===== src/rtl/bram_fifo_ctrl_if.sv =====
// Stream and BRAM-port bundle for bram_fifo_ctrl.
// slave = the FIFO controller; master = producer, consumer and attached BRAM.
interface bram_fifo_ctrl_if #(
  parameter int DATA = 8,
  parameter int ADDR = 10
);
  logic            w_valid;
  logic [DATA-1:0] w_data;
  logic            w_ready;
  logic            r_valid;
  logic [DATA-1:0] r_data;
  logic            r_ready;
  logic            ram_a_we;
  logic [ADDR-1:0] ram_a_addr;
  logic [DATA-1:0] ram_a_write;
  logic [ADDR-1:0] ram_b_addr;
  logic [DATA-1:0] ram_b_read;

  modport slave (
    input  w_valid, w_data, r_ready, ram_b_read,
    output w_ready, r_valid, r_data, ram_a_we, ram_a_addr, ram_a_write, ram_b_addr
  );

  modport master (
    output w_valid, w_data, r_ready, ram_b_read,
    input  w_ready, r_valid, r_data, ram_a_we, ram_a_addr, ram_a_write, ram_b_addr
  );
endinterface


===== src/rtl/bram_fifo_ctrl.sv =====
// Valid/ready stream FIFO around a 1-cycle-latency dual-port BRAM with a 2-entry output skid.
// Optional BRAM_FIFO_LEVEL_EN adds the level and almost_full outputs.
module bram_fifo_ctrl #(
  parameter int DATA  = 8,
  parameter int ADDR  = 10
`ifdef BRAM_FIFO_LEVEL_EN
  , parameter int AFULL = 2**ADDR - 4
`endif
) (
  input  logic            clk,
  input  logic            reset,
  input  logic            flush,
  bram_fifo_ctrl_if.slave bus
`ifdef BRAM_FIFO_LEVEL_EN
  , output logic [ADDR:0] level
  , output logic          almost_full
`endif
);

  localparam logic [ADDR:0]   DEPTH   = {1'b1, {ADDR{1'b0}}};
  localparam logic [ADDR-1:0] PTR_ONE = ADDR'(1);
  localparam logic [ADDR:0]   CNT_ONE = (ADDR+1)'(1);

  // mem_cnt: words written but not yet fetched; level: every word held anywhere.
  typedef struct packed {
    logic [ADDR-1:0]      wr_ptr;
    logic [ADDR-1:0]      rd_ptr;
    logic [ADDR-1:0]      b_addr;
    logic [ADDR:0]        mem_cnt;
    logic [ADDR:0]        level;
    logic                 full;
    logic                 fetch_pend;
    logic [1:0]           skid_cnt;
    logic                 skid_head;
    logic [1:0][DATA-1:0] skid;
  } state_t;

  state_t st_q, st_d;
  logic   push, pop, fetch;
  logic   skid_slot;

  assign push = bus.w_valid & ~st_q.full & ~flush;
  assign pop  = bus.r_valid & bus.r_ready;

  // Fetch only while the skid plus the in-flight word leaves room after this cycle's pop.
  assign fetch = ~flush & (st_q.mem_cnt != '0) &
                 (({1'b0, st_q.skid_cnt} + {2'b00, st_q.fetch_pend}) < (3'd2 + {2'b00, pop}));

  assign skid_slot = st_q.skid_head ^ st_q.skid_cnt[0];

  assign bus.w_ready     = ~st_q.full;
  assign bus.r_valid     = (st_q.skid_cnt != 2'd0);
  assign bus.r_data      = st_q.skid[st_q.skid_head];
  assign bus.ram_a_we    = push;
  assign bus.ram_a_addr  = st_q.wr_ptr;
  assign bus.ram_a_write = bus.w_data;
  assign bus.ram_b_addr  = fetch ? st_q.rd_ptr : st_q.b_addr;

  always_comb begin
    // NOTE: start from the held state so every field has a value on every path (no latches).
    st_d = st_q;
    if (flush) begin
      st_d = '0;
    end else begin
      if (push)  st_d.wr_ptr = st_q.wr_ptr + PTR_ONE;
      if (fetch) st_d.rd_ptr = st_q.rd_ptr + PTR_ONE;
      st_d.b_addr     = bus.ram_b_addr;
      st_d.fetch_pend = fetch;

      case ({push, fetch})
        2'b10:   st_d.mem_cnt = st_q.mem_cnt + CNT_ONE;
        2'b01:   st_d.mem_cnt = st_q.mem_cnt - CNT_ONE;
        default: st_d.mem_cnt = st_q.mem_cnt;
      endcase

      case ({push, pop})
        2'b10:   st_d.level = st_q.level + CNT_ONE;
        2'b01:   st_d.level = st_q.level - CNT_ONE;
        default: st_d.level = st_q.level;
      endcase
      st_d.full = (st_d.level == DEPTH);

      if (st_q.fetch_pend) st_d.skid[skid_slot] = bus.ram_b_read;
      if (pop) st_d.skid_head = ~st_q.skid_head;
      case ({st_q.fetch_pend, pop})
        2'b10:   st_d.skid_cnt = st_q.skid_cnt + 2'd1;
        2'b01:   st_d.skid_cnt = st_q.skid_cnt - 2'd1;
        default: st_d.skid_cnt = st_q.skid_cnt;
      endcase
    end
  end

  // NOTE: the two skid words are reset so r_data reads 0; the BRAM array itself never is.
  always_ff @(posedge clk or posedge reset) begin
    if (reset) st_q <= '0;
    else       st_q <= st_d;
  end

`ifdef BRAM_FIFO_LEVEL_EN
  localparam logic [ADDR:0] AFULL_W = (ADDR+1)'(AFULL);

  logic almost_full_q;

  always_ff @(posedge clk or posedge reset) begin
    if (reset) almost_full_q <= 1'b0;
    else       almost_full_q <= (st_d.level >= AFULL_W);
  end

  assign level       = st_q.level;
  assign almost_full = almost_full_q;
`endif

endmodule


===== src/flat_wrapper.sv =====
// flat-port wrapper written by rule: the top's interface ports become plain ports
module bram_fifo_ctrl_flat 
#(
  parameter int DATA  = 8,
  parameter int ADDR  = 10

)
  (clk, reset, flush, bus_w_valid, bus_w_data, bus_r_ready, bus_ram_b_read, bus_w_ready, bus_r_valid, bus_r_data, bus_ram_a_we, bus_ram_a_addr, bus_ram_a_write, bus_ram_b_addr);
  bram_fifo_ctrl_if #(.DATA(DATA), .ADDR(ADDR)) bus_i ();
  input  logic clk;
  input  logic reset;
  input  logic flush;
  input wire logic [$bits(bus_i.w_valid)-1:0] bus_w_valid;
  input wire logic [$bits(bus_i.w_data)-1:0] bus_w_data;
  input wire logic [$bits(bus_i.r_ready)-1:0] bus_r_ready;
  input wire logic [$bits(bus_i.ram_b_read)-1:0] bus_ram_b_read;
  output wire logic [$bits(bus_i.w_ready)-1:0] bus_w_ready;
  output wire logic [$bits(bus_i.r_valid)-1:0] bus_r_valid;
  output wire logic [$bits(bus_i.r_data)-1:0] bus_r_data;
  output wire logic [$bits(bus_i.ram_a_we)-1:0] bus_ram_a_we;
  output wire logic [$bits(bus_i.ram_a_addr)-1:0] bus_ram_a_addr;
  output wire logic [$bits(bus_i.ram_a_write)-1:0] bus_ram_a_write;
  output wire logic [$bits(bus_i.ram_b_addr)-1:0] bus_ram_b_addr;
  assign bus_i.w_valid = bus_w_valid;
  assign bus_i.w_data = bus_w_data;
  assign bus_i.r_ready = bus_r_ready;
  assign bus_i.ram_b_read = bus_ram_b_read;
  assign bus_w_ready = bus_i.w_ready;
  assign bus_r_valid = bus_i.r_valid;
  assign bus_r_data = bus_i.r_data;
  assign bus_ram_a_we = bus_i.ram_a_we;
  assign bus_ram_a_addr = bus_i.ram_a_addr;
  assign bus_ram_a_write = bus_i.ram_a_write;
  assign bus_ram_b_addr = bus_i.ram_b_addr;
  bram_fifo_ctrl #(.DATA(DATA), .ADDR(ADDR)) u_core (.clk(clk), .reset(reset), .flush(flush), .bus(bus_i));
endmodule

===== config.mk =====
export PLATFORM = ihp-sg13g2
export DESIGN_NAME = bram_fifo_ctrl_flat
export DESIGN_NICKNAME = d
export VERILOG_FILES = /design/src/rtl/bram_fifo_ctrl_if.sv /design/src/rtl/bram_fifo_ctrl.sv /design/src/flat_wrapper.sv
export SDC_FILE = /design/constraint.sdc
export NUM_CORES = 1
export LEC_CHECK = 0
export BUFFER_PORTS_ARGS = -buffer_cell sg13g2_buf_1
export CORE_MARGIN = 22
export CORE_UTILIZATION = 60
export DETAILED_ROUTE_END_ITERATION = 8
export PLACE_DENSITY = 0.84
export SKIP_LAST_GASP = 1
export SYNTH_ARGS = -nofsm -noshare
export SYNTH_HDL_FRONTEND = slang
export SYNTH_SLANG_ARGS = --single-unit

===== constraint.sdc =====
create_clock -name clk -period 3.3 [get_ports clk]
set_input_delay 0.66 -clock clk [delete_from_list [all_inputs] [get_ports clk]]
set_output_delay 0.66 -clock clk [all_outputs]
set_load 0.03 [all_outputs]

# After elaboration in Yosys (flattened, before gate mapping)
# Index checks and enable logic that the tools add are counted.
dict set report word_totals {
  ramBits 0
  mem_count 0
  reg_bits 73
  input_bits 21
  rom_bits 0
  wordCells 65
  latchBits 0
  output_inout_bits 39
}
dict set report classes {
  n_lt_le_gt_ge 4
  n_reduce_logical 9
  muxes 15
  n_div 0
  n_eq_ne 7
  n_bitwise 9
  add_sub_neg 10
  mul 0
  shift 0
}
# operator n
set ops {}
lappend ops {{two-way mux 73 bit} 1}
lappend ops {{case mux 11 bit (2 select lines)} 2}
lappend ops {{two-way mux 10 bit} 3}
lappend ops {{two-way mux 8 bit} 3}
lappend ops {{adder 11 x 1 -> 11 bit, second input constant} 2}
lappend ops {{subtractor 11 x 1 -> 11 bit, second input constant} 2}
lappend ops {{adder 10 x 1 -> 10 bit, second input constant} 2}
lappend ops {{bitwise mux 16 bit} 1}
lappend ops {{two-way mux 16 bit} 1}
lappend ops {{equality test 11 bit, second input constant} 1}
lappend ops {{two-way mux 11 bit} 1}
lappend ops {{nonzero test 11 bit} 1}
lappend ops {{nonzero test 2 bit} 5}
lappend ops {{demux 8 bit (select 1 bit)} 1}
lappend ops {{equality test 2 x 1 -> 1 bit, second input constant} 3}
lappend ops {{equality test 2 bit, second input constant} 3}
lappend ops {{nonzero test 3 bit} 2}
lappend ops {{AND 1 bit} 5}
lappend ops {{< comparator 1 x 2 -> 1 bit, second input constant} 2}
lappend ops {{case mux 2 bit (2 select lines)} 1}
lappend ops {{adder 2 x 1 -> 3 bit} 1}
lappend ops {{adder 2 x 1 -> 3 bit, first input constant} 1}
lappend ops {{< comparator 3 bit} 1}
lappend ops {{inverter 1 bit} 3}
lappend ops {{6 further kinds} 6}

# Logic depth before layout (Yosys ltp)
# Gate-level depths: netlist of the first run.
dict set report depth {
  word_depth 8
  depth_mapped 10
  mapped_depth_nobuf 7
}

# Least setup slack after synthesis of the first run
# No wires, ideal clock.
dict set report synth_path {
  kind {in2out}
  startpoint {in bus_r_ready}
  endpoint {out bus_ram_b_addr[1]}
  arrival_time_ps 1484
  setup_slack_ps 1156
  path_stages 7
  required_time_ps 2640
  path_cell_list {nor2b_1 o21ai_1 buf_8 nand4_1 buf_8 buf_8 mux2_1}
}
dict set report synth_via {
  elab_chain_len 5
}
# element line
set synth_lines {}
lappend synth_lines {{start: declaration} flat_wrapper.sv:15} ;# input wire logic [$bits(bus_i.r_ready)-1:0] bus_r_ready;
lappend synth_lines {{AND 1 bit} bram_fifo_ctrl.sv:43} ;# assign pop = bus.r_valid & bus.r_ready;
lappend synth_lines {{adder 2 x 1 -> 3 bit} bram_fifo_ctrl.sv:47} ;# (({1'b0, st_q.skid_cnt} + {2'b00, st_q.fetch_pend}) < (3'd2 + {2'b00, pop}));
lappend synth_lines {{< comparator 3 bit} bram_fifo_ctrl.sv:47}
lappend synth_lines {{AND 1 bit} bram_fifo_ctrl.sv:46} ;# assign fetch = ~flush & (st_q.mem_cnt != '0) &
lappend synth_lines {{two-way mux 10 bit} bram_fifo_ctrl.sv:57} ;# assign bus.ram_b_addr = fetch ? st_q.rd_ptr : st_q.b_addr;
lappend synth_lines {{end: declaration} flat_wrapper.sv:23} ;# output wire logic [$bits(bus_i.ram_b_addr)-1:0] bus_ram_b_addr;
# Every way passes these cells.

# Worst setup path after layout of the first run
dict set report layout_path {
  startpoint {in bus_r_ready}
  endpoint {out bus_ram_b_addr[9]}
}
# Same word-level chain as after synthesis.

==> results of run 1 <==
kinds of logic (layout without fill, tap and decap cells):
family,count (synthesis),count (layout),share of synthesized area [%]
AND/OR/NAND/NOR,179,179,21.9
flip-flops,73,73,47.8
buffers and inverters,62,110,7.30
XOR/XNOR,41,41,7.95
AO/OA/AOI/OAI,40,40,5.62
multiplexers,39,39,9.45
flip-flops by register name, summed over array words and instances, names as in the netlist:
name	flops
u_core.bus.ram_a_addr	10
u_core.st_q	63
layout make-up:
type                    count  area share [%]
clock inverters             7           0.478
multi-input cells         299            42.2
repair buffers             73            6.65
inverters                  13           0.888
clock buffers              17            4.92
flip-flops and latches     73            44.9
critical path, stage by stage:
cell and delay [ns]:
buf_1 0.10, nor2b_1 0.05, o21ai_1 0.19, nand4_1 0.39, buf_1 0.25, mux2_1 0.20
buf_1 0.16
how the worst max path moves through the flow:
stage / startpoint / to / slack (ns) / cells after the start
after global placement: bus_r_ready / bus_ram_b_addr[8] / 0.64 / 7
final: bus_r_ready / bus_ram_b_addr[9] / 0.63 / 7
after detailed placement: bus_r_ready / bus_ram_b_addr[9] / 0.62 / 7
after floorplan: reset / u_core.bus.ram_a_addr[0]$_DFFE_PP0P_ / 1.16 / 1
after CTS: bus_r_ready / bus_ram_b_addr[9] / 0.60 / 7
after global routing: u_core.st_q[34]$_DFFE_PP0P_ / bus_ram_b_addr[9] / 0.49 / 6
cells in the mapped netlist (all sizes together), types with 13 or more instances:
| cell | number | share of area (%) |
|---|---|---|
| a21oi | 14 | 1.9 |
| and2 | 39 | 4.7 |
| buf | 49 | 6.4 |
| dfrbpq | 73 | 48 |
| inv | 13 | 0.95 |
| mux2 | 39 | 9.5 |
| nand2 | 22 | 2.2 |
| nand3 | 14 | 1.7 |
| nor2 | 50 | 4.8 |
| o21ai | 13 | 1.6 |
| xnor2 | 25 | 4.8 |
| xor2 | 16 | 3.1 |
layer usage:
metal | routed length (um) | vias up
Metal5 | 0 | -
Metal4 | 213 | 0
Metal3 | 5430 | 47
Metal2 | 5990 | 1343
Metal1 | - | 1586
power by group:
group          switching, mW  internal [mW]
registers             0.0937           1.39
clock network          0.238          0.371
logic                  0.388          0.341
total                  0.720           2.10
cells in the final DEF (no fill, tap or decap), types with 4 or more instances in the layout:
cell,instances
nor2b_1,8
dfrbpq_1,73
nand3_1,14
a22oi_1,7
nor3_1,7
a221oi_1,4
xor2_1,16
buf_8,16
mux2_1,39
xnor2_1,25
inv_1,20
and3_1,9
a21oi_1,11
and2_1,39
buf_1,73
and4_1,5
nand4_1,9
nand2_1,21
nor2_1,50
o21ai_1,13
==> run metrics, run 1 <==
status=complete, but fails checks; failing checks=fanout limit; routed wire length=11600 um; Syn Area/Cell=17.2 um^2; Layout area overhead=6.47%; actual slew at the worst max-slew pin=0.367 ns; Hold WS=0.316 ns; number of global-route vias before repair=3117; final worst setup slack=0.630 ns; total power=2.82 mW; Slew HR=85.4%; Syn Inst Count=434; Worst Path Max Fanout=7; nets@finish=498; RR Endpoint=u_core.st_q[42]$_DFFE_PP0P_; DR iter-0 viols=223; placed insts=458; RSZ-0062 raised after global routing=false; Root Buffer=buf_4; Hold Path Depth=1; final hold violation count=0; layout cell share with drive strength beyond 1=5.81%; Leak=305 nW; first-pass GRT wire length=19100 um; yosys warns=1; post-layout instance area=7970 um^2; Finish-stage setup viols=0; GRT Metal4 Usage=0.172%; Rows=29; setup slack at placement=0.618 ns; Placer Congestion=0.488; CP Data Arrival Time=2.01 ns; crit path capture type=output port; Clock Latency Late Sink=0.33 ns; fillers=615; Die Ht=156 um; grt Metal3 use=11.1%; core area=12200 um^2; Post-Place Cell Area=7540 um^2; Metal2 usage=16.9%; Synth cell types=32; Final Max Slew Viols=0; buffers added on ports=43; Non-Filler Instances=482; # diodes=0; max-fanout violation count=1; Detail Placement HPWL=8820 um; Die X=156 um; Power Density=354 nW/um^2; register area share after synthesis=47.8%; # Taps=0; HP Class=register to register; Crit Reg-Reg Startpoint=u_core.st_q[34]$_DFFE_PP0P_; Initial Util=61.3%; Clock Skew=0.00222 ns; Total Die Area=24200 um^2; Pre-Repair DR Iteration Count=4; # clock sinks=73; #FFs+latches synth=73; DR vias=2976; CTS tree=built; Setup TNS Final=0 ns; Overflow after GRT=0; cts bufs inserted=17; Post-CTS Resized=0; Max-Cap Viols=0; largest net degree at the start of global routing=17; CTS H-Tree Depth=4; final core occ=65.3%; Max Root-Sink Buffers=2; Avg Vias per Cell=6.17; worst path required time=2.64 ns; # Post-CTS Setup Buffers=0; initial antenna violation count=0; Tot GR Track Use=6.86%; synthesized area=7480 um^2; post-route ant nets=0; drt wl/cell=24.1 um; # IOs=60; Reg area=3580 um^2; minimum clock period=2.67 ns; Worst-path clk slew=0.03 ns; Synth Flop Type=dfrbpq_1; crit path kind=primary input to output port; flop2flop setup slack=1.42 ns; area of the multi-input gates=3360 um^2; Hold Path Origin=u_core.st_q[62]$_DFFE_PP0P_; Max VDD drop=3.17 mV; DRC=0; Worst Reg2Reg Path Length in Cells=8; Post-Syn Nets=455; CTS Hold Bufs=0; hold-critical path endpoint=u_core.st_q[62]$_DFFE_PP0P_; Final period util=80.9%; fmax=375 MHz; grt peak-use layer=Metal2; CP Launch Type=primary input
Power figures use the tool's default switching activity.
==> run 2: changes to the inputs <==
--- a/config.mk
+++ b/config.mk
@@ -7,9 +7,9 @@
 export LEC_CHECK = 0
 export BUFFER_PORTS_ARGS = -buffer_cell sg13g2_buf_1
 export CORE_MARGIN = 22
-export CORE_UTILIZATION = 60
+export CORE_UTILIZATION = 58
 export DETAILED_ROUTE_END_ITERATION = 8
-export PLACE_DENSITY = 0.84
+export PLACE_DENSITY = 0.82
 export SKIP_LAST_GASP = 1
 export SYNTH_ARGS = -nofsm -noshare
 export SYNTH_HDL_FRONTEND = slang
==> constraint.sdc (replaced) <==
create_clock -name clk -period 2.57 [get_ports clk]
set_input_delay 0.514 -clock clk [delete_from_list [all_inputs] [get_ports clk]]
set_output_delay 0.514 -clock clk [all_outputs]
set_load 0.03 [all_outputs]
==> run 2 against run 1 <==
Net effect:
- the flow still finishes with violations (fanout limit)
- clock-buffer cell count stayed put
- clock skew increased by 0.0022 ns
- clock power rose by 28%
- die area grew 2.5%
- critical path depth fell by 1
- first-iteration DRC count decreased by 26%
- via count rose by 2.3%
- hold slack got worse by 0.0035 ns
- final cell count up 0.41%
- routed wire length up 2.6%
- cell area increased by 0.25%
- register-to-register slack worse by 0.71 ns
- critical path type is now register to output port
- critical endpoint is now bus_ram_b_addr[8]
- largest cell class unchanged
==> run metrics, run 2 (synthesized netlist as in run 1, its figures left out) <==
Die Ht=158 um (+1.2%); CTS tree=built; commonest non-fill, non-tap cell in the layout=dfrbpq_1; buffers added on ports=43 (unchanged); crit path kind=register to output port; DR iter-0 viols=164 (-26%); # diodes=0 (unchanged); first-pass GRT wire length=19100 um (unchanged); core area=12400 um^2 (+1.7%); Hold Path Origin=u_core.st_q[62]$_DFFE_PP0P_; most frequent cell on the critical path=nand4_1; CP peak stage delay=0.29 ns (-0.10 ns); hold-critical path endpoint=u_core.st_q[62]$_DFFE_PP0P_; Crit path buffers/inverters=2 (-1); Worst-path clk slew=0.03 ns (about the same); Max-Cap Viols=0 (unchanged); final worst setup slack=0.127 ns (-0.503 ns); nets@finish=500 (+0.40%); Final Max Slew Viols=0 (unchanged); Placer Congestion=0.482 (-1.2%); number of global-route vias before repair=3037 (-2.6%); Clock Latency Late Sink=0.34 ns (about the same); cts bufs inserted=17 (unchanged); final core occ=64.3% (-0.95 points); Slowest-stage cell, CP=nor4_2; initial antenna violation count=0 (unchanged); Pre-Repair DR Iteration Count=4 (unchanged); Biggest register=u_core.st_q; fillers=604 (-1.8%); routed wire length=11900 um (+2.6%); Non-Filler Instances=484 (+0.41%); max reg flops=63 (unchanged); fmax=409 MHz; CP Launch Type=register; crit-path cells=nor4_2 -> nand4_1 -> nand4_1 -> buf_2 -> mux2_1 -> buf_1; largest net degree at the start of global routing=17 (unchanged); Worst Path Max Fanout=8 (+1); post-route ant nets=0 (unchanged); CTS H-Tree Depth=4 (unchanged); HP Class=register to register; # IOs=60 (unchanged); Power Density=454 nW/um^2 (+28%); area of the multi-input gates=3360 um^2 (unchanged); Final period util=95.1%; Hold Path Depth=1 (unchanged); Worst Reg2Reg Path Length in Cells=8 (unchanged); max-fanout violation count=1 (unchanged); flop2flop setup slack=0.71 ns (-0.71 ns); placed insts=460 (+0.44%); Max Root-Sink Buffers=2 (unchanged); # clock sinks=73 (unchanged); Finish-stage setup viols=0 (unchanged); RR Endpoint=u_core.st_q[62]$_DFFE_PP0P_; Slew HR=85.5% (+0.091 points); Crit Reg-Reg Startpoint=u_core.st_q[19]$_DFF_PP0_; actual slew at the worst max-slew pin=0.365 ns (-0.00229 ns); crit path capture type=output port; Detail Placement HPWL=9170 um (+3.9%); Setup TNS Final=0 ns (unchanged); Clock Skew=0.00438 ns (+0.00216 ns); # Taps=0 (unchanged); Root Buffer=buf_4; RSZ-0062 raised after global routing=false; CP Data Arrival Time=1.93 ns (-0.08 ns); Reg area=3580 um^2 (unchanged); Tot GR Track Use=6.96% (+0.094 points); Rows=29 (unchanged); commonest cells after routing, fill and taps aside=73 x dfrbpq_1, 72 x buf_1, 50 x nor2_1, 39 x and2_1, 39 x mux2_1; Die X=158 um (+1.2%); Max VDD drop=5.98 mV (+89%); Initial Util=60.3% (-1.0 points); minimum clock period=2.44 ns; worst path required time=2.06 ns (-0.58 ns); drt wl/cell=24.6 um (+2.1%); status=complete, but fails checks; family with the most delay on the worst path=simple AND/OR/NAND/NOR gates; DRC=0 (unchanged); failing checks=fanout limit; total power=3.63 mW (+29%); Leak=321 nW (+5.3%); final hold violation count=0 (unchanged); DR vias=3044 (+2.3%); layout cell share with drive strength beyond 1=6.40% (+0.60 points); Overflow after GRT=0 (unchanged); Layout area overhead=6.74%; Avg Vias per Cell=6.29 (+1.9%); Total Die Area=24800 um^2 (+2.5%); setup slack at placement=0.195 ns (-0.424 ns)
## run 2: cell count changes in the layout (fill, tap and decap cells not counted)
cell / delta
buf_1: -1
buf_2: +3
## run 2: per-stage QoR
step	hold WS, ns	instance area [um^2]
after global placement	0.291	7560
after floorplan	0.270	7480
after detailed placement	0.297	7560
final	0.313	7990
after global routing	0.331	7990
after CTS	0.316	7990
## run 2: repair_timing
action                                  CTS  global route
resized for setup                         0             1
endpoints found under the setup margin    0             8
hold buffers                              0             0
setup buffers                             0             0
## run 2: worst max-delay path by stage
stage,startpoint,to,slack (ns),depth (start not counted)
after floorplan,reset,u_core.bus.ram_a_addr[0]$_DFFE_PP0P_,0.58,1
after global routing,u_core.st_q[34]$_DFFE_PP0P_,bus_ram_b_addr[2],0.04,6
after global placement,bus_r_ready,bus_ram_b_addr[6],0.25,7
after CTS,u_core.st_q[34]$_DFFE_PP0P_,bus_ram_b_addr[8],0.10,6
final,u_core.st_q[34]$_DFFE_PP0P_,bus_ram_b_addr[8],0.13,6
after detailed placement,bus_r_ready,bus_ram_b_addr[8],0.19,7
## run 2: cell type report
class	instances	area share (%)
inverter	13	0.886
multi-input combinational	299	42.1
sequential	73	44.8
clock buffer	17	4.91
timing repair buffer	75	6.88
clock inverter	7	0.477
## run 2: metal layers
metal,vias up,GRT usage (%),wire length (um)
Metal1,1587,-,-
Metal2,1360,19.0,6640
Metal3,97,9.88,4880
Metal4,0,0.0188,412
Metal5,-,0,0
## run 2: where the power goes
part / switching, mW / internal, mW / total, mW
Clock: 0.301 / 0.477 / 0.778
Sequential: 0.124 / 1.78 / 1.91
Combinational: 0.499 / 0.444 / 0.944
Total: 0.924 / 2.71 / 3.63
